**src/rtl/midi_rx_parser_pkg.sv**
```systemverilog
// Shared MIDI definitions for the MIDI IN receive path.
//  - status byte constants used by the parser and by midi_ctrl
//  - midi_data_len(): number of data bytes a channel status expects
//  - midi_msg_t: one fully decoded message (status, data1, data2, len)
//  - uart_state_e: byte-level receiver states
package midi_rx_parser_pkg;

  localparam logic [7:0] NOTE_ON    = 8'h90;
  localparam logic [7:0] CC_MSG     = 8'hB0;
  localparam logic [7:0] PC_MSG     = 8'hC0;
  localparam logic [7:0] SYS_COMMON = 8'hF0;
  localparam logic [7:0] RT_CLOCK   = 8'hF8;

  typedef struct packed {
    logic [7:0] status;
    logic [7:0] data1;
    logic [7:0] data2;
    logic [1:0] len;
  } midi_msg_t;

  typedef enum logic [1:0] {
    U_IDLE,
    U_START,
    U_DATA,
    U_STOP
  } uart_state_e;

  // Program change (0xC_) and channel pressure (0xD_) carry one data byte,
  // every other channel message carries two. Non-channel bytes return 0.
  function automatic logic [1:0] midi_data_len(input logic [7:0] status);
    logic [1:0] len;
    if (status[7:4] == 4'hC || status[7:4] == 4'hD) begin
      len = 2'd1;
    end else if (status[7] && status[7:4] != 4'hF) begin
      len = 2'd2;
    end else begin
      len = 2'd0;
    end
    return len;
  endfunction

endpackage

```
**src/rtl/midi_rx_parser_if.sv**
```systemverilog
// Decoded-message bus from the MIDI IN parser to the learn/assign logic.
//  msg_valid   : one-cycle strobe, msg_* hold a complete message
//  msg_status  : status byte
//  msg_data1   : first data byte (0 if unused)
//  msg_data2   : second data byte (0 if unused)
//  msg_len     : bytes in the message including status (1..3)
//  framing_err : one-cycle strobe, a byte was dropped for a bad stop bit
// master = parser (drives), slave = consumer (observes).
interface midi_rx_parser_if;

  logic       msg_valid;
  logic [7:0] msg_status;
  logic [7:0] msg_data1;
  logic [7:0] msg_data2;
  logic [1:0] msg_len;
  logic       framing_err;

  modport master (
    output msg_valid, msg_status, msg_data1, msg_data2, msg_len, framing_err
  );

  modport slave (
    input msg_valid, msg_status, msg_data1, msg_data2, msg_len, framing_err
  );

endinterface

```
**src/rtl/midi_rx_parser_uart_rx.sv**
```systemverilog
// midi_uart_rx: 8N1 serial byte receiver for the MIDI IN line.
//  clk            : system clock
//  rst            : synchronous active-low reset
//  midi_rx_i      : raw serial line, idle high, asynchronous to clk
//  rx_byte_o      : last received byte, valid while byte_valid_o is high
//  byte_valid_o   : one-cycle strobe, a byte with a good stop bit arrived
//  framing_err_o  : one-cycle strobe, stop bit sampled low, byte dropped
// The input synchroniser lives here; sampling is done at mid-bit.
module midi_uart_rx
  import midi_rx_parser_pkg::*;
#(
  parameter int CLKS_PER_BIT = 3200,
  parameter int SYNC_STAGES  = 2
) (
  input  logic       clk,
  input  logic       rst,
  input  logic       midi_rx_i,
  output logic [7:0] rx_byte_o,
  output logic       byte_valid_o,
  output logic       framing_err_o
);

  localparam int CW = $clog2(CLKS_PER_BIT);
  localparam logic [CW-1:0] HALF_BIT = CW'(CLKS_PER_BIT / 2 - 1);
  localparam logic [CW-1:0] FULL_BIT = CW'(CLKS_PER_BIT - 1);

  logic [SYNC_STAGES-1:0] sync_q;
  logic                   rx_s;
  uart_state_e            state_q;
  logic [CW-1:0]          cnt_q;
  logic [2:0]             bit_idx_q;
  logic                   stop_wait_q;
  logic                   byte_valid_q;
  logic                   ferr_q;
  logic [7:0]             shift_q;
  logic                   sample_data;

  assign rx_s        = sync_q[SYNC_STAGES-1];
  assign sample_data = (state_q == U_DATA) && (cnt_q == '0);

  always_ff @(posedge clk) begin
    if (!rst) begin
      sync_q       <= '1;
      state_q      <= U_IDLE;
      cnt_q        <= '0;
      bit_idx_q    <= '0;
      stop_wait_q  <= 1'b0;
      byte_valid_q <= 1'b0;
      ferr_q       <= 1'b0;
    end else begin
      sync_q       <= {sync_q[SYNC_STAGES-2:0], midi_rx_i};
      byte_valid_q <= 1'b0;
      ferr_q       <= 1'b0;
      case (state_q)
        U_IDLE: begin
          if (!rx_s) begin
            cnt_q   <= HALF_BIT;
            state_q <= U_START;
          end
        end
        U_START: begin
          if (cnt_q == '0) begin
            // A start bit that is high again at mid-bit was only a glitch.
            if (rx_s) begin
              state_q <= U_IDLE;
            end else begin
              cnt_q     <= FULL_BIT;
              bit_idx_q <= '0;
              state_q   <= U_DATA;
            end
          end else begin
            cnt_q <= cnt_q - CW'(1);
          end
        end
        U_DATA: begin
          if (cnt_q == '0) begin
            cnt_q <= FULL_BIT;
            if (bit_idx_q == 3'd7) begin
              state_q <= U_STOP;
            end else begin
              bit_idx_q <= bit_idx_q + 3'd1;
            end
          end else begin
            cnt_q <= cnt_q - CW'(1);
          end
        end
        U_STOP: begin
          if (stop_wait_q) begin
            // After a framing error, hold off until the line is idle again
            // so the low stop bit is not mistaken for a new start bit.
            if (rx_s) begin
              stop_wait_q <= 1'b0;
              state_q     <= U_IDLE;
            end
          end else if (cnt_q == '0) begin
            if (rx_s) begin
              byte_valid_q <= 1'b1;
              state_q      <= U_IDLE;
            end else begin
              ferr_q      <= 1'b1;
              stop_wait_q <= 1'b1;
            end
          end else begin
            cnt_q <= cnt_q - CW'(1);
          end
        end
        default: state_q <= U_IDLE;
      endcase
    end
  end

  // Data shift register: LSB arrives first, so shift in from the top.
  always_ff @(posedge clk) begin
    if (sample_data) begin
      shift_q <= {rx_s, shift_q[7:1]};
    end
  end

  assign rx_byte_o     = shift_q;
  assign byte_valid_o  = byte_valid_q;
  assign framing_err_o = ferr_q;

endmodule

```
**src/rtl/midi_rx_parser.sv**
```systemverilog
// midi_rx_parser: MIDI IN receiver assembling complete channel messages.
//  clk      : system clock
//  rst      : synchronous active-low reset
//  midi_rx  : raw MIDI serial line, idle high, asynchronous to clk
//  msg_if   : master side of the decoded-message bus (msg_valid, msg_status,
//             msg_data1, msg_data2, msg_len, framing_err)
// Handles running status and real-time bytes interleaved inside messages.
// This level holds only the message parser and the output registers.
module midi_rx_parser
  import midi_rx_parser_pkg::*;
#(
  parameter int CLKS_PER_BIT = 3200,
  parameter int SYNC_STAGES  = 2
) (
  input  logic               clk,
  input  logic               rst,
  input  logic               midi_rx,
  midi_rx_parser_if.master   msg_if
);

  logic [7:0] rx_byte;
  logic       byte_valid;
  logic       uart_ferr;

  midi_uart_rx #(
    .CLKS_PER_BIT (CLKS_PER_BIT),
    .SYNC_STAGES  (SYNC_STAGES)
  ) u_uart (
    .clk           (clk),
    .rst           (rst),
    .midi_rx_i     (midi_rx),
    .rx_byte_o     (rx_byte),
    .byte_valid_o  (byte_valid),
    .framing_err_o (uart_ferr)
  );

  // Running status of 0 means "none": valid statuses always have bit 7 set.
  logic [7:0] running_q, running_d;
  logic       pend_q, pend_d;
  logic [7:0] data1_q, data1_d;
  logic       emit_d;
  midi_msg_t  emit_msg_d;
  logic       valid_q;
  midi_msg_t  msg_q;
  logic       ferr_q;

  always_comb begin
    running_d  = running_q;
    pend_d     = pend_q;
    data1_d    = data1_q;
    emit_d     = 1'b0;
    emit_msg_d = '{status: rx_byte, data1: 8'h00, data2: 8'h00, len: 2'd1};
    if (byte_valid) begin
      if (rx_byte >= RT_CLOCK) begin
        // Real-time bytes pass straight through without disturbing a
        // message that is being assembled around them.
        emit_d = 1'b1;
      end else if (rx_byte >= SYS_COMMON) begin
        running_d = 8'h00;
        pend_d    = 1'b0;
      end else if (rx_byte[7]) begin
        running_d = rx_byte;
        pend_d    = 1'b0;
      end else if (running_q != 8'h00) begin
        if (!pend_q && midi_data_len(running_q) == 2'd2) begin
          data1_d = rx_byte;
          pend_d  = 1'b1;
        end else begin
          emit_d = 1'b1;
          pend_d = 1'b0;
          if (midi_data_len(running_q) == 2'd1) begin
            emit_msg_d = '{status: running_q, data1: rx_byte,
                           data2: 8'h00, len: 2'd2};
          end else begin
            emit_msg_d = '{status: running_q, data1: data1_q,
                           data2: rx_byte, len: 2'd3};
          end
        end
      end
    end
  end

  always_ff @(posedge clk) begin
    if (!rst) begin
      running_q <= 8'h00;
      pend_q    <= 1'b0;
      data1_q   <= 8'h00;
      valid_q   <= 1'b0;
      msg_q     <= '0;
      ferr_q    <= 1'b0;
    end else begin
      running_q <= running_d;
      pend_q    <= pend_d;
      data1_q   <= data1_d;
      valid_q   <= emit_d;
      ferr_q    <= uart_ferr;
      if (emit_d) begin
        msg_q <= emit_msg_d;
      end
    end
  end

  assign msg_if.msg_valid   = valid_q;
  assign msg_if.msg_status  = msg_q.status;
  assign msg_if.msg_data1   = msg_q.data1;
  assign msg_if.msg_data2   = msg_q.data2;
  assign msg_if.msg_len     = msg_q.len;
  assign msg_if.framing_err = ferr_q;

endmodule

```
**src/flat_wrapper.sv**
```systemverilog
// flat-port wrapper written by rule: the top's interface ports become plain ports
module midi_rx_parser_flat import midi_rx_parser_pkg::*;
#(
  parameter int CLKS_PER_BIT = 3200,
  parameter int SYNC_STAGES  = 2
)
  (clk, rst, midi_rx, msg_if_msg_valid, msg_if_msg_status, msg_if_msg_data1, msg_if_msg_data2, msg_if_msg_len, msg_if_framing_err);
  midi_rx_parser_if msg_if_i ();
  input  logic clk;
  input  logic rst;
  input  logic midi_rx;
  output wire logic [$bits(msg_if_i.msg_valid)-1:0] msg_if_msg_valid;
  output wire logic [$bits(msg_if_i.msg_status)-1:0] msg_if_msg_status;
  output wire logic [$bits(msg_if_i.msg_data1)-1:0] msg_if_msg_data1;
  output wire logic [$bits(msg_if_i.msg_data2)-1:0] msg_if_msg_data2;
  output wire logic [$bits(msg_if_i.msg_len)-1:0] msg_if_msg_len;
  output wire logic [$bits(msg_if_i.framing_err)-1:0] msg_if_framing_err;
  assign msg_if_msg_valid = msg_if_i.msg_valid;
  assign msg_if_msg_status = msg_if_i.msg_status;
  assign msg_if_msg_data1 = msg_if_i.msg_data1;
  assign msg_if_msg_data2 = msg_if_i.msg_data2;
  assign msg_if_msg_len = msg_if_i.msg_len;
  assign msg_if_framing_err = msg_if_i.framing_err;
  midi_rx_parser #(.CLKS_PER_BIT(CLKS_PER_BIT), .SYNC_STAGES(SYNC_STAGES)) u_core (.clk(clk), .rst(rst), .midi_rx(midi_rx), .msg_if(msg_if_i));
endmodule
```
**config.mk**
```make
export PLATFORM = ihp-sg13g2
export DESIGN_NAME = midi_rx_parser_flat
export DESIGN_NICKNAME = d
export VERILOG_FILES = /design/src/rtl/midi_rx_parser_pkg.sv /design/src/rtl/midi_rx_parser_if.sv /design/src/rtl/midi_rx_parser_uart_rx.sv /design/src/rtl/midi_rx_parser.sv /design/src/flat_wrapper.sv
export SDC_FILE = /design/constraint.sdc
export NUM_CORES = 1
export LEC_CHECK = 0
export BUFFER_PORTS_ARGS = -buffer_cell sg13g2_buf_2
export CAP_MARGIN = 10
export CORE_ASPECT_RATIO = 1.75
export CORE_UTILIZATION = 54
export CTS_CLUSTER_SIZE = 6
export DETAILED_ROUTE_END_ITERATION = 7
export GPL_TIMING_DRIVEN = 0
export PLACE_DENSITY = 0.75
export SYNTH_ARGS = -nofsm -noshare
export SYNTH_HDL_FRONTEND = slang
export SYNTH_SLANG_ARGS = --single-unit
```
**constraint.sdc**
```tcl
create_clock -name clk -period 2.94 [get_ports clk]
set_input_delay 0.735 -clock clk [delete_from_list [all_inputs] [get_ports clk]]
set_output_delay 0.735 -clock clk [all_outputs]
set_load 0.01 [all_outputs]
```
**ihp-sg13g2_excerpts/config.mk**
```make
# From ihp-sg13g2/config.mk (excerpt)
# A value set with ?= is a default, which the design's own settings replace.
export DONT_USE_CELLS += \
sg13g2_lgcp_1 \
sg13g2_sighold \
sg13g2_slgcp_1 \
sg13g2_dfrbp_2
export IO_PLACER_V ?= Metal2
export IO_PLACER_H ?= Metal3
export CORE_MARGIN ?= 17.5
export PLACE_DENSITY ?= 0.65
export MIN_ROUTING_LAYER    ?= Metal2
export MAX_ROUTING_LAYER    ?= Metal5
```
**ihp-sg13g2_excerpts/tech.lef**
```lef
# From ihp-sg13g2/lef/sg13g2_tech.lef (excerpt)
LAYER Metal1
  TYPE ROUTING ;
  DIRECTION HORIZONTAL ;
  PITCH 0.42 ;
  WIDTH 0.16 ;
END Metal1
LAYER Metal2
  TYPE ROUTING ;
  DIRECTION VERTICAL ;
  PITCH 0.48 ;
  WIDTH 0.20 ;
END Metal2
LAYER Metal3
  TYPE ROUTING ;
  DIRECTION HORIZONTAL ;
  PITCH 0.42 ;
  WIDTH 0.20 ;
END Metal3
LAYER Metal4
  TYPE ROUTING ;
  DIRECTION VERTICAL ;
  PITCH 0.48 ;
  WIDTH 0.20 ;
END Metal4
LAYER Metal5
  TYPE ROUTING ;
  DIRECTION HORIZONTAL ;
  PITCH 0.42 ;
  WIDTH 0.20 ;
END Metal5
# From ihp-sg13g2/lef/sg13g2_stdcell.lef (excerpt)
SITE CoreSite
  CLASS CORE ;
  SIZE 0.48 BY 3.78 ;
END CoreSite
```
**ihp-sg13g2_excerpts/setRC.tcl**
```tcl
# From ihp-sg13g2/setRC.tcl (excerpt)
# Resistance in kohm and capacitance in pF, per um of wire. Final timing uses extracted values instead.
set_layer_rc -layer Metal2 -resistance 2.53519E-03 -capacitance 1.69121E-04
set_layer_rc -layer Metal3 -resistance 1.54329E-03 -capacitance 1.82832E-04
set_layer_rc -layer Metal4 -resistance 6.31424E-04 -capacitance 1.66454E-04
set_layer_rc -layer Metal5 -resistance 6.84051E-04 -capacitance 8.57431E-05
set_wire_rc -signal -resistance 2.07259E-03 -capacitance 1.73072E-04
set_wire_rc -clock -resistance 2.48603E-03 -capacitance 1.44812E-04
```
**ihp-sg13g2_excerpts/cells.lib**
```liberty
/* An excerpt, not the whole library; the values are those that the flow read. It holds, for a
   selection of cell families, the type with the most total area after synthesis (run 1). Some cells
   of the worst setup path after layout (run 1) are included. Delay tables are given for some arcs
   of that path, cut to the rows and columns near its slews and loads. Where several tables fit an
   arc's edges, the slowest sets its delay; tables that set no delay on this path are left out.
   Other cells, attributes and tables are omitted. */
/* ihp-sg13g2/lib/sg13g2_stdcell_typ_1p20V_25C.lib */
library (sg13g2_stdcell_typ_1p20V_25C) {
  delay_model : table_lookup;
  capacitive_load_unit (1,pf);
  leakage_power_unit : "1pW";
  time_unit : "1ns";
  voltage_unit : "1V";
  input_threshold_pct_fall : 50;
  input_threshold_pct_rise : 50;
  nom_temperature : 25;
  nom_voltage : 1.2;
  output_threshold_pct_fall : 50;
  output_threshold_pct_rise : 50;
  slew_lower_threshold_pct_fall : 20;
  slew_lower_threshold_pct_rise : 20;
  slew_upper_threshold_pct_fall : 80;
  slew_upper_threshold_pct_rise : 80;
  operating_conditions (sg13g2_stdcell_typ_1p20V_25C) {
    process : 1;
    temperature : 25;
    voltage : 1.2;
  }
  lu_table_template (TIMING_DELAY_7x7ds1) {
    variable_1 : input_net_transition;
    variable_2 : total_output_net_capacitance;
  }
  cell (sg13g2_a21oi_1) {
    area : 9.072;
    cell_leakage_power : 114.477;
    pin (Y) {
      direction : "output";
      function : "!((A1*A2)+B1)";
      max_capacitance : 0.3;
      timing () {
        related_pin : "B1";
        timing_sense : negative_unate;
        timing_type : combinational;
        when : "(A1 * !A2)";
        cell_rise (TIMING_DELAY_7x7ds1) {
          index_1 ("0.0186, 0.0966, 0.174");
          index_2 ("0.001, 0.0234");
          values ( \
            "0.0442518, 0.177882", \
            "0.0714742, 0.213119", \
            "0.0880628, 0.246723" \
          );
        }
      }
    }
    pin (A1) {
      direction : "input";
      capacitance : 0.00301392;
    }
    pin (A2) {
      direction : "input";
      capacitance : 0.00304949;
    }
    pin (B1) {
      direction : "input";
      capacitance : 0.00287829;
    }
  }
  cell (sg13g2_buf_1) {
    area : 7.2576;
    pin (X) {
      direction : "output";
      function : "A";
      max_capacitance : 0.3;
      timing () {
        related_pin : "A";
        timing_sense : positive_unate;
        timing_type : combinational;
        cell_rise (TIMING_DELAY_7x7ds1) {
          index_1 ("0.0186, 0.0966, 0.174, 0.3294");
          index_2 ("0.001, 0.0234, 0.039, 0.0648");
          values ( \
            "0.0497009, 0.115315, 0.158891, 0.230819", \
            "0.0829743, 0.149228, 0.192875, 0.26469", \
            "0.103788, 0.170779, 0.214343, 0.286279", \
            "0.132908, 0.202704, 0.246186, 0.317797" \
          );
        }
      }
    }
    pin (A) {
      direction : "input";
      capacitance : 0.00226339;
    }
  }
  cell (sg13g2_buf_2) {
    area : 9.072;
    pin (X) {
      direction : "output";
      function : "A";
      max_capacitance : 0.6;
      timing () {
        related_pin : "A";
        timing_sense : positive_unate;
        timing_type : combinational;
        cell_rise (TIMING_DELAY_7x7ds1) {
          index_1 ("0.0186, 0.0966, 0.174");
          index_2 ("0.001, 0.0468, 0.078");
          values ( \
            "0.0560683, 0.126202, 0.169967", \
            "0.0935084, 0.164723, 0.20844", \
            "0.117733, 0.190429, 0.234213" \
          );
        }
      }
    }
    pin (A) {
      direction : "input";
      capacitance : 0.00261926;
    }
  }
  cell (sg13g2_dfrbpq_1) {
    area : 48.9888;
    cell_leakage_power : 510.516;
    pin (Q) {
      direction : "output";
      function : "IQ";
      max_capacitance : 0.3;
    }
    pin (CLK) {
      direction : "input";
      capacitance : 0.00276968;
    }
    pin (D) {
      direction : "input";
      capacitance : 0.00141962;
    }
    pin (RESET_B) {
      direction : "input";
      capacitance : 0.00508666;
    }
    ff (IQ,IQN) {
      clear : "RESET_B'";
      clocked_on : "CLK";
      next_state : "D";
    }
  }
  cell (sg13g2_nand3_1) {
    area : 9.072;
    cell_leakage_power : 87.1848;
    pin (Y) {
      direction : "output";
      function : "!(A*B*C)";
      max_capacitance : 0.3;
    }
    pin (A) {
      direction : "input";
      capacitance : 0.00287977;
    }
    pin (B) {
      direction : "input";
      capacitance : 0.00300949;
    }
    pin (C) {
      direction : "input";
      capacitance : 0.00297917;
    }
  }
  cell (sg13g2_o21ai_1) {
    area : 9.072;
    pin (Y) {
      direction : "output";
      function : "!((A1+A2)*B1)";
      max_capacitance : 0.3;
      timing () {
        related_pin : "B1";
        timing_sense : negative_unate;
        timing_type : combinational;
        when : "(!A1 * A2)";
        cell_fall (TIMING_DELAY_7x7ds1) {
          index_1 ("0.0966, 0.174, 0.3294");
          index_2 ("0.001, 0.0234");
          values ( \
            "0.0513187, 0.164905", \
            "0.0623565, 0.198658", \
            "0.0764785, 0.250706" \
          );
        }
      }
    }
    pin (A1) {
      direction : "input";
      capacitance : 0.00337155;
    }
    pin (A2) {
      direction : "input";
      capacitance : 0.0033406;
    }
    pin (B1) {
      direction : "input";
      capacitance : 0.00320963;
    }
  }
}
```
# Use of the excerpt's cells after synthesis (run 1)
# synth_cell_usage
cell_type,n,total_area_um2
dfrbpq_1,72,3527.2
a21oi_1,43,390.1
nand3_1,34,308.4
o21ai_1,25,226.8
buf_1,18,130.6
buf_2,2,18.1
other types (28),192,2086.3
total,386,6687.6

# Worst setup path after layout (run 1), arc by arc
# With extracted wires. A load is pins plus wire; the timer also models wire resistance, so a delay can differ from the table's value at that load.
# layout_path_start
kind,input -> register
port_arrival_ns,0.7350
# layout_arcs
cell_type,arc,edge_in_out,input_wire_delay_ns,input_transition_ns,load_cap_pF,arc_delay_ns,out_arrival_ns
buf_2,A to X,rise to rise,0.0000,0.0001,0.0164,0.0705,0.8056
buf_1,A to X,rise to rise,0.0003,0.0429,0.0140,0.0982,0.9040
buf_1,A to X,rise to rise,0.0000,0.0653,0.0421,0.1875,1.0916
buf_1,A to X,rise to rise,0.0007,0.1766,0.0296,0.1883,1.2806
buf_1,A to X,rise to rise,0.0003,0.1270,0.0536,0.2410,1.5218
o21ai_1,B1 to Y,rise to fall,0.0010,0.2230,0.0065,0.1030,1.6258
a21oi_1,B1 to Y,fall to rise,0.0001,0.0798,0.0029,0.0775,1.7034
# layout_capture
arrival_ns,1.7034
required_time_ns,3.1029
path_slack_ns,1.3995

==> results.tsv, run 1 <==
metric	value	unit
outcome	complete, but fails checks	
violations	max-fanout violations	
clock-skew-final	0.008846	ns
synth-seq-cells	72	
dieWidth	119.1	um
timing.critical_path.required	3.10	ns
fraction_of_the_cycle_the_final_worst_path_needs	0.5240	
mapped_avg_cell_area	17.33	um2
max_slew.worst_pin.slew	0.2998	ns
floorplan.rows	38	
setup.worst_path.end_class	flop	
clkSlewWorstSetupHoldPaths	0.03	ns
detailed_placer_s_ending_hpwl	9.894	mm
pin_count_of_the_biggest_net_entering_global_routing	17	
drv_fanout	1	
netlist_area_before_placement	0.006688	mm2
synth.most_common_cell	sg13g2_dfrbpq_1	
synth.top_cells.by_area	sg13g2_dfrbpq_1, sg13g2_a21oi_1, sg13g2_nand3_1	
layout_setup_ws	1.399	ns
initial_core_util	0.5575	
synth_flop_cell	sg13g2_dfrbpq_1	
min-delay-path-class	flop to flop	
area_delta_synth_final	25.85	%
synth.largest_area_cell	sg13g2_dfrbpq_1	
power	2.725	mW
drt_pre_antenna_iters	5	
synth.cells.most_frequent	sg13g2_dfrbpq_1, sg13g2_a21oi_1, sg13g2_nand3_1	
timing.hold.ws	0.2637	ns
timing.final.hold_violations	0	
max-slew-margin-rel	0.8804	
timing.critical_path.arrival	1.70	ns
num_io_pins	31	
die-height	182.2	um
ir_drop	2171	uV
cts.path.max_buffers	2	
insertedDiodeCount	0	
critical_path_start_end_classification	input port to flop	
filler_cell_count	557	
fp.dieArea	0.02171	mm2
power.density	323.7	mW/mm2
max_clock_freq	0.6491	GHz
seqCellArea	0.003527	mm2
nNetsFinal	530	
globalplace.congestion	0.4498	
synth_cells	386	
number_of_global_route_vias_before_repair	3065	
max-cap-violations	0	
layout-drive-gt1-share	0.1313	
cts.root.buffer_cell	sg13g2_buf_8	
path_common_cell	sg13g2_buf_1	
netlist.area_leader.share	0.5274	
clock_latency	0.30	ns
cts.repair.resized	0	
path_max_fanout	8	
cts_max_level	4	
holdBufCountCts	0	
cellLeakagePower	279.5	nW
critPathLaunchType	input port	
slew_violations	0	
placement.io_buffers	28	
slowest_delay	0.24	ns
cp_slowest_cell	sg13g2_buf_1	
setup_total_negative_slack	0	ns
multi_input_comb_area	0.002765	mm2
synth.distinct_cells	34	
final_period_minus_worst_setup_slack	1.541	ns
worstPathCellList	buf_2 -> buf_1 -> buf_1 -> buf_1 -> buf_1 -> o21ai_1 -> a21oi_1	
drcViolationCount	0	
postRouteAntennaNets	0	
first_iter_violations	238	
groute.usage.overall	0.08711	
wire_length_of_the_first_global_routing_pass	20.52	mm
count_of_inserted_tapcells	0	
cts_tree	done	
grt_setup_unrepaired	false	
clock_sink_count	72	
place_worst_setup_slack	1.063	ns
synthesis.yosys.warnings	1	
postCtsSetupBuffers	0	
wl_per_cell	24.09	um
wl	12.84	mm
vias	3218	
synth.yosys.seq_area_share	0.5274	
core_area	0.01200	mm2
gr-total-overflow	0	
avgViaCountPerCell	6.038	
number_of_antenna_violations_at_the_first_check_in_global_routing	0	
cts-buffers-inserted	17	
setup_viol	0	
## power breakdown
part | switching [mW] | internal [mW]
registers | 0.0165 | 1.35
clock network | 0.335 | 0.821
logic | 0.126 | 0.0719
total | 0.477 | 2.25
## final timing paths
path | startpoint | endpoint | slack [ns] | cells after the start
max | rst | u_core.u_uart.state_q[0]$_SDFFE_PN0P_ | 1.40 | 7
min reg2reg | u_core.u_uart.framing_err_o$_SDFF_PP0_ | u_core.msg_if.framing_err$_SDFF_PN0_ | 0.26 | 1
min | u_core.u_uart.framing_err_o$_SDFF_PP0_ | u_core.msg_if.framing_err$_SDFF_PN0_ | 0.26 | 1
max reg2reg | u_core.u_uart.cnt_q[1]$_SDFFE_PN0P_ | u_core.u_uart.bit_idx_q[2]$_SDFFE_PN0P_ | 1.43 | 7
## layout by cell type (no fill, tap or decap), types with 5 or more instances in the layout
cell type	synthesis	routed
sg13g2_dfrbpq_1	72	72
sg13g2_nand2b_1	9	9
sg13g2_and3_1	8	8
sg13g2_nor3_1	19	19
sg13g2_mux2_2	8	8
sg13g2_and2_1	17	17
sg13g2_buf_8	4	5
sg13g2_a22oi_1	8	8
sg13g2_nand2_1	20	20
sg13g2_a21oi_1	43	43
sg13g2_buf_2	2	30
sg13g2_inv_1	16	24
sg13g2_tiehi	1	72
sg13g2_buf_1	18	40
sg13g2_nor2_1	22	22
sg13g2_mux2_1	16	16
sg13g2_nand3_1	34	34
sg13g2_o21ai_1	25	25
sg13g2_buf_16	0	16
sg13g2_nand3b_1	7	7
sg13g2_nor4_1	5	5
## area by class of cell
cell class	count	area share
clock buffers	17	0.08903
plain buffers	27	0.03406
multi-input cells	268	0.3285
clock inverters	8	0.005174
tie cells	74	0.06381
inverters	17	0.01121
repair buffers	50	0.04915
flip-flops and latches	72	0.4191
## through the flow
| step | std cells | cell area (um2) | util |
|---|---|---|---|
| detailed placement | 508 | 7624 | 0.6355 |
| finish | 533 | 8417 | 0.7016 |
| global placement | 486 | 7464 | 0.6222 |
| global route | 533 | 8417 | 0.7016 |
| CTS | 533 | 8417 | 0.7016 |
| floorplan | 458 | 7210 | - |
## critical path, delay by kind of cell
| family | cells | cell delay (ns) |
|---|---|---|
| buffers and inverters | 5 | 0.79 |
| AOI/OAI and AO/OA | 2 | 0.18 |
## cell families (layout without fill, tap and decap cells)
logic type	Yosys count	count (layout)	share of synthesized area
buf+inv	44	119	0.05697
compound gates	83	83	0.1193
flops	72	72	0.5274
mux	24	24	0.06728
other cells	2	74	0.002170
simple gates	161	161	0.2268
## sequential cells by signal, indices dropped and copies added (netlist names)
signal and flops:
u_core.u_uart.stop_wait_q 1, u_core.u_uart.byte_valid_o 1, u_core.msg_if.msg_status 8, u_core.pend_q 1, u_core.u_uart.state_q 2, u_core.msg_if.msg_valid 1, u_core.msg_if.msg_data2 7, u_core.msg_if.framing_err 1
u_core.msg_if.msg_len 2, u_core.u_uart.cnt_q 12, u_core.u_uart.framing_err_o 1, u_core.u_uart.bit_idx_q 3, u_core.running_q 8, u_core.u_uart.sync_q 2, u_core.data1_q 7, u_core.u_uart.rx_byte_o 8
u_core.msg_if.msg_data1 7
## layer usage
| metal | part of all wire | track usage | wire, um |
|---|---|---|---|
| Metal3 | 0.32 | 0.1022 | 4122 |
| Metal2 | 0.60 | 0.2607 | 7670 |
| Metal5 | 0.00047 | 0 | 6 |
| Metal4 | 0.081 | 0.004060 | 1039 |
No activity file was read; power rests on OpenSTA's default activity.
==> run 2: changes to the inputs <==
==> constraint.sdc (replaced) <==
create_clock -name clk -period 1.42 [get_ports clk]
set_input_delay 0.355 -clock clk [delete_from_list [all_inputs] [get_ports clk]]
set_output_delay 0.355 -clock clk [all_outputs]
set_load 0.01 [all_outputs]
==> run 2 against run 1 <==
Effect of this change:
- worst setup slack worse by 1.3 ns
- the flow still finishes with violations (max-fanout violations)
- cell count rose by 2.1%
- global-route usage about the same
- sequential power up 110%
- critical path depth did not move
- first-iteration DRC count stayed put
==> results.tsv, run 2 (synthesis gave the netlist of run 1 again) <==
metric	value	unit
r2r.worst_path.cells	7	
cp.depth	7	
timing.critical_path.required	1.59	ns
final_cell_mix	sg13g2_tiehi, sg13g2_dfrbpq_1, sg13g2_buf_1	
crit_family	simple AND/OR/NAND/NOR gates	
cts_max_level	4	
floorplan.rows	38	
finalCoreUtilization	0.7114	
nNetsFinal	541	
clock_latency	0.30	ns
pin_count_of_the_biggest_net_entering_global_routing	17	
cts-buffers-inserted	17	
num_io_pins	31	
path_common_cell	sg13g2_buf_1	
endpoint	u_core.msg_if.msg_status[0]$_SDFFE_PN0P_	
share_clk_of_total_power	0.422	
worst_r2r_endpoint	u_core.msg_if.msg_status[0]$_SDFFE_PN0P_	
timing.critical_path.arrival	1.51	ns
drv_fanout	1	
setup.worst_path.start	u_core.u_uart.rx_byte_o[4]$_DFFE_PP_	
worstPathCellList	nand4_1 -> or2_1 -> buf_1 -> buf_1 -> buf_1 -> o21ai_1 -> nor3_1	
first_iter_violations	238	
outcome	complete, but fails checks	
fp.dieArea	0.02171	mm2
clock-skew-final	0.01059	ns
insertedDiodeCount	0	
setup_viol	0	
cts.path.max_buffers	2	
cts_tree	done	
switching_share	0.1758	
combPwrFrac	0.078	
timing.final.hold_violations	0	
ir_drop	4494	uV
avgViaCountPerCell	5.980	
initial_core_util	0.5575	
max_clock_freq	0.7512	GHz
final_period_minus_worst_setup_slack	1.331	ns
most_common_cell_after_layout_fill_and_taps_aside	sg13g2_tiehi	
die-height	182.2	um
number_of_global_route_vias_before_repair	3073	
area_delta_synth_final	27.62	%
worstReg2RegStart	u_core.u_uart.rx_byte_o[4]$_DFFE_PP_	
count_of_inserted_tapcells	0	
slowest_delay	0.32	ns
number_of_antenna_violations_at_the_first_check_in_global_routing	0	
wl	13.03	mm
globalplace.congestion	0.4498	
r2r_setup_slack	0.09	ns
power.sequential.fraction	0.500	
path_max_fanout	8	
fraction_of_the_cycle_the_final_worst_path_needs	0.9375	
min-delay-path-class	input port to flop	
worst-path-buf-inv	3	
critPathLaunchType	flop	
max-cap-violations	0	
clock_sink_count	72	
gr-total-overflow	0	
violations	max-fanout violations	
hold-path-cell-count	2	
power.internal	4.679	mW
drcViolationCount	0	
detailed_placer_s_ending_hpwl	9.894	mm
holdBufCountCts	0	
wire_length_of_the_first_global_routing_pass	20.60	mm
registers.top_by_ff_count	u_core.u_uart.cnt_q	
slew_violations	0	
placement.io_buffers	28	
dieWidth	119.1	um
wl_per_cell	23.95	um
timing.hold.ws	0.2298	ns
groute.usage.overall	0.08749	
critical_path_start_end_classification	flop to flop	
p_switching	0.9982	mW
vias	3253	
number_of_flip_flops_in_the_largest_register	12	
drt_pre_antenna_iters	4	
cellLeakagePower	274.2	nW
max_slew.worst_pin.slew	0.2759	ns
cts.root.buffer_cell	sg13g2_buf_8	
clkSlewWorstSetupHoldPaths	0.03	ns
setup.worst_path.end_class	flop	
core_area	0.01200	mm2
max-slew-margin-rel	0.8900	
cp_slowest_cell	sg13g2_dfrbpq_1	
layout-drive-gt1-share	0.1452	
postRouteAntennaNets	0	
power.density	665.1	mW/mm2
## run 2: cell types whose count changed in the layout (fill, tap and decap cells not counted), sizes merged
cell	previous run	this run
buf	94	105
## run 2: worst min path at each step
stage,startpoint,endpoint,slack (ns)
after floorplan,u_core.u_uart.framing_err_o$_SDFF_PP0_,u_core.msg_if.framing_err$_SDFF_PN0_,0.25
after global placement,u_core.u_uart.framing_err_o$_SDFF_PP0_,u_core.msg_if.framing_err$_SDFF_PN0_,0.25
after detailed placement,u_core.u_uart.framing_err_o$_SDFF_PP0_,u_core.msg_if.framing_err$_SDFF_PN0_,0.26
after CTS,midi_rx,u_core.u_uart.sync_q[0]$_SDFF_PN1_,0.21
after global routing,midi_rx,u_core.u_uart.sync_q[0]$_SDFF_PN1_,0.23
final,midi_rx,u_core.u_uart.sync_q[0]$_SDFF_PN1_,0.23
## run 2: repair_timing
action,4_1_cts,5_1_grt
gates resized for setup,1,10
pin swaps,1,4
setup endpoints to repair,1,32
setup buffers,2,9
## run 2: through the flow
stage	power [mW]	setup TNS, ns	setup WS (ns)	instance area (um2)	std cells
3_5_place_dp	3.260	-0.6832	-0.07669	7624	508
5_1_grt	5.847	-0.003122	-0.003122	8535	544
2_1_floorplan	3.154	0	0.3322	7210	458
6_report	5.677	0	0.08875	8535	544
3_3_place_gp	3.233	0	0.1551	7464	486
4_1_cts	5.673	0	0.01220	8433	535
## run 2: per-layer routing
metal / GRT usage / share of wire / up-vias / wire (um)
Metal4: 0.004060 / 0.077 / 0 / 1001
Metal2: 0.2620 / 0.60 / 1435 / 7828
Metal5: 0 / 0 / - / 0
Metal3: 0.1026 / 0.32 / 158 / 4200
Metal1: - / - / 1660 / -
## run 2: area by class of cell
| cell class | instances | area [um2] |
|---|---|---|
| clock inverter | 8 | 43.55 |
| timing repair buffer | 61 | 515.3 |
| tie | 74 | 537.1 |
| fill | 549 | 3462 |
| buffer | 27 | 286.7 |
| sequential | 72 | 3529 |
| inverter | 17 | 94.35 |
| clock buffer | 17 | 749.3 |
| multi-input combinational | 268 | 2780 |
## run 2: power by group through the flow
stage	logic [mW]	registers (mW)	clock network, mW
global placement	0.375	2.86	0
detailed placement	0.399	2.86	0
floorplan	0.302	2.85	0
finish	0.444	2.84	2.39
global route	0.486	2.84	2.52
CTS	0.410	2.84	2.43
==> run 3: changes to the inputs <==
--- a/config.mk
+++ b/config.mk
@@ -8,11 +8,11 @@
 export BUFFER_PORTS_ARGS = -buffer_cell sg13g2_buf_2
 export CAP_MARGIN = 10
 export CORE_ASPECT_RATIO = 1.75
-export CORE_UTILIZATION = 54
+export CORE_UTILIZATION = 41
 export CTS_CLUSTER_SIZE = 6
 export DETAILED_ROUTE_END_ITERATION = 7
 export GPL_TIMING_DRIVEN = 0
-export PLACE_DENSITY = 0.75
+export PLACE_DENSITY = 0.68
 export SYNTH_ARGS = -nofsm -noshare
 export SYNTH_HDL_FRONTEND = slang
 export SYNTH_SLANG_ARGS = --single-unit
==> constraint.sdc (replaced) <==
create_clock -name clk -period 1.42 [get_ports clk]
set_input_delay 0.213 -clock clk [delete_from_list [all_inputs] [get_ports clk]]
set_output_delay 0.213 -clock clk [all_outputs]
set_load 0.01 [all_outputs]
==> run 3 against run 2 <==
Effect of this change:
- the flow still finishes with violations (max-fanout violations)
- register-to-register slack is essentially flat
- global-route usage shrank 1.8 points
- die area grew 24%
- total power shrank 0.26%
- critical path depth is the same
- combinational power shrank 3%
- via count shrank 1.7%
- cell area shrank 0.62%
- clock-buffer cell count is the same
- routed wire length shrank 0.26%
- largest cell class unchanged
==> results.tsv, run 3 (synthesis gave the netlist of run 1 again) <==
metric	value	unit
gr-total-overflow	0	
dieWidth	131.5	um
place_worst_setup_slack	-0.07295	ns
groute.usage.overall	0.06910	
violations	max-fanout violations	
critical_path_start_end_classification	flop to flop	
wl_metal2	8.049	mm
max_clock_freq	0.7453	GHz
r2r_setup_slack	0.08	ns
slew_violations	0	
insertedDiodeCount	0	
pin_count_of_the_biggest_net_entering_global_routing	17	
final_cell_area	0.008482	mm2
drv_fanout	1	
initial_core_util	0.4189	
seqCellArea	0.003527	mm2
fp.dieArea	0.02683	mm2
filler_cell_count	899	
timing.critical_path.required	1.59	ns
detailed_placer_s_ending_hpwl	9.976	mm
cellLeakagePower	516.6	nW
grt_setup_unrepaired	false	
hp-start	midi_rx	
final_cell_mix	sg13g2_dfrbpq_1, sg13g2_tiehi, sg13g2_a21oi_1	
placedInstanceArea	0.007624	mm2
clock_latency	0.30	ns
number_of_flip_flops_in_the_largest_register	12	
outcome	complete, but fails checks	
multi_input_comb_area	0.002774	mm2
wl	13.00	mm
setup.worst_path.end_class	flop	
max-cap-violations	0	
layoutNonFillerInstCount	539	
holdBufCountCts	0	
count_of_inserted_tapcells	0	
drt_pre_antenna_iters	4	
setup_total_negative_slack	0	ns
cts_max_level	4	
max_slew.worst_pin.slew	0.2905	ns
avgViaCountPerCell	5.933	
timing.final.hold_violations	0	
min-delay-path-class	input port to flop	
setup_viol	0	
die-height	204.0	um
wl_metal4	720	um
worstReg2RegStart	u_core.u_uart.rx_byte_o[5]$_DFFE_PP_	
layout_setup_ws	0.07829	ns
placement.io_buffers	28	
timing.critical_path.arrival	1.51	ns
num_io_pins	31	
wl_per_cell	24.11	um
number_of_antenna_violations_at_the_first_check_in_global_routing	0	
first_iter_violations	216	
floorplan.rows	44	
nNetsFinal	536	
globalplace.congestion	0.4582	
layout-drive-gt1-share	0.1466	
wire_length_of_the_first_global_routing_pass	20.36	mm
clkSlewWorstSetupHoldPaths	0.03	ns
cts-buffers-inserted	17	
max-slew-margin-rel	0.8841	
cts_tree	done	
power.density	667.5	mW/mm2
clock-skew-final	0.009949	ns
fraction_of_the_cycle_the_final_worst_path_needs	0.9449	
r2r.worst_path.cells	7	
number_of_global_route_vias_before_repair	3067	
worst_r2r_endpoint	u_core.msg_if.msg_status[6]$_SDFFE_PN0P_	
ir_drop	8249	uV
final_period_minus_worst_setup_slack	1.342	ns
cts.path.max_buffers	2	
drcViolationCount	0	
vias	3198	
path_max_fanout	8	
numPlacedInstances	508	
area_delta_synth_final	26.83	%
core_area	0.01597	mm2
hold_end	u_core.u_uart.sync_q[0]$_SDFF_PN1_	
clock_sink_count	72	
cts.root.buffer_cell	sg13g2_buf_8	
registers.top_by_ff_count	u_core.u_uart.cnt_q	
postRouteAntennaNets	0	
metal3RoutedLength	4.226	mm
hold-path-cell-count	2	
critPathLaunchType	flop	
[run 3: cell types whose count changed in the layout (fill, tap and decap cells not counted)]
cell	before	now
sg13g2_buf_4	5	3
sg13g2_dfrbpq_2	1	0
sg13g2_nor4_2	2	1
sg13g2_a21oi_2	0	1
sg13g2_buf_2	34	37
sg13g2_buf_1	45	39
sg13g2_a21oi_1	43	42
sg13g2_dfrbpq_1	71	72
sg13g2_nor4_1	4	5
[run 3: report_power, final]
group / internal (mW) / switching (mW)
Clock: 1.70 / 0.695
Combinational: 0.163 / 0.268
Sequential: 2.80 / 0.0326
[run 3: cell type report]
cell class | instances | area share
Sequential cell | 72 | 0.4158
Multi-Input combinational cell | 268 | 0.3271
Clock buffer | 17 | 0.08834
Tie cell | 74 | 0.06332
Timing Repair Buffer | 56 | 0.05540
Buffer | 27 | 0.03380
Inverter | 17 | 0.01112
Clock inverter | 8 | 0.005134
[run 3: critical path, stage by stage, from the launching register on]
cell	delay [ns]
sg13g2_dfrbpq_1	0.30
sg13g2_nand4_1	0.20
sg13g2_or2_1	0.14
sg13g2_buf_1	0.10
sg13g2_buf_1	0.10
sg13g2_buf_1	0.16
sg13g2_nand3b_1	0.09
sg13g2_and3_1	0.12
[run 3: stage by stage]
step	hold WS, ns	total power [mW]	utilization
after global routing	0.06723	5.818	0.5313
final	0.08171	5.662	0.5313
after floorplan	0.2490	3.154	-
after global placement	0.2578	3.238	0.4675
after CTS	0.06788	5.671	0.5282
after detailed placement	0.2594	3.260	0.4775
[run 3: worst max path at each step]
stage	from	to	slack, ns
after floorplan	u_core.u_uart.cnt_q[1]$_SDFFE_PN0P_	u_core.u_uart.bit_idx_q[2]$_SDFFE_PN0P_	0.33
after global placement	u_core.u_uart.cnt_q[1]$_SDFFE_PN0P_	u_core.u_uart.state_q[0]$_SDFFE_PN0P_	0.16
after detailed placement	u_core.u_uart.cnt_q[1]$_SDFFE_PN0P_	u_core.u_uart.bit_idx_q[2]$_SDFFE_PN0P_	-0.07
after CTS	u_core.running_q[5]$_SDFFE_PN0P_	u_core.msg_if.msg_data1[5]$_SDFFE_PN0P_	0.04
after global routing	u_core.u_uart.cnt_q[0]$_SDFFE_PN0P_	u_core.u_uart.cnt_q[0]$_SDFFE_PN0P_	0.0008
final	u_core.u_uart.rx_byte_o[5]$_DFFE_PP_	u_core.msg_if.msg_status[6]$_SDFFE_PN0P_	0.08
[run 3: routing by layer]
layer | track usage | part of all wire | vias to the layer above
Metal1 | - | - | 1652
Metal2 | 0.2169 | 0.62 | 1428
Metal5 | 0 | 0 | -
Metal3 | 0.07657 | 0.33 | 118
Metal4 | 0.001751 | 0.055 | 0
[run 3: repair_timing]
| action | in CTS | in global routing |
|---|---|---|
| gates resized for setup | 1 | 8 |
| pin swaps | 2 | 5 |
| endpoints found under the hold margin | 0 | 0 |
| setup buffers | 2 | 4 |
| setup endpoints to repair | 1 | 30 |
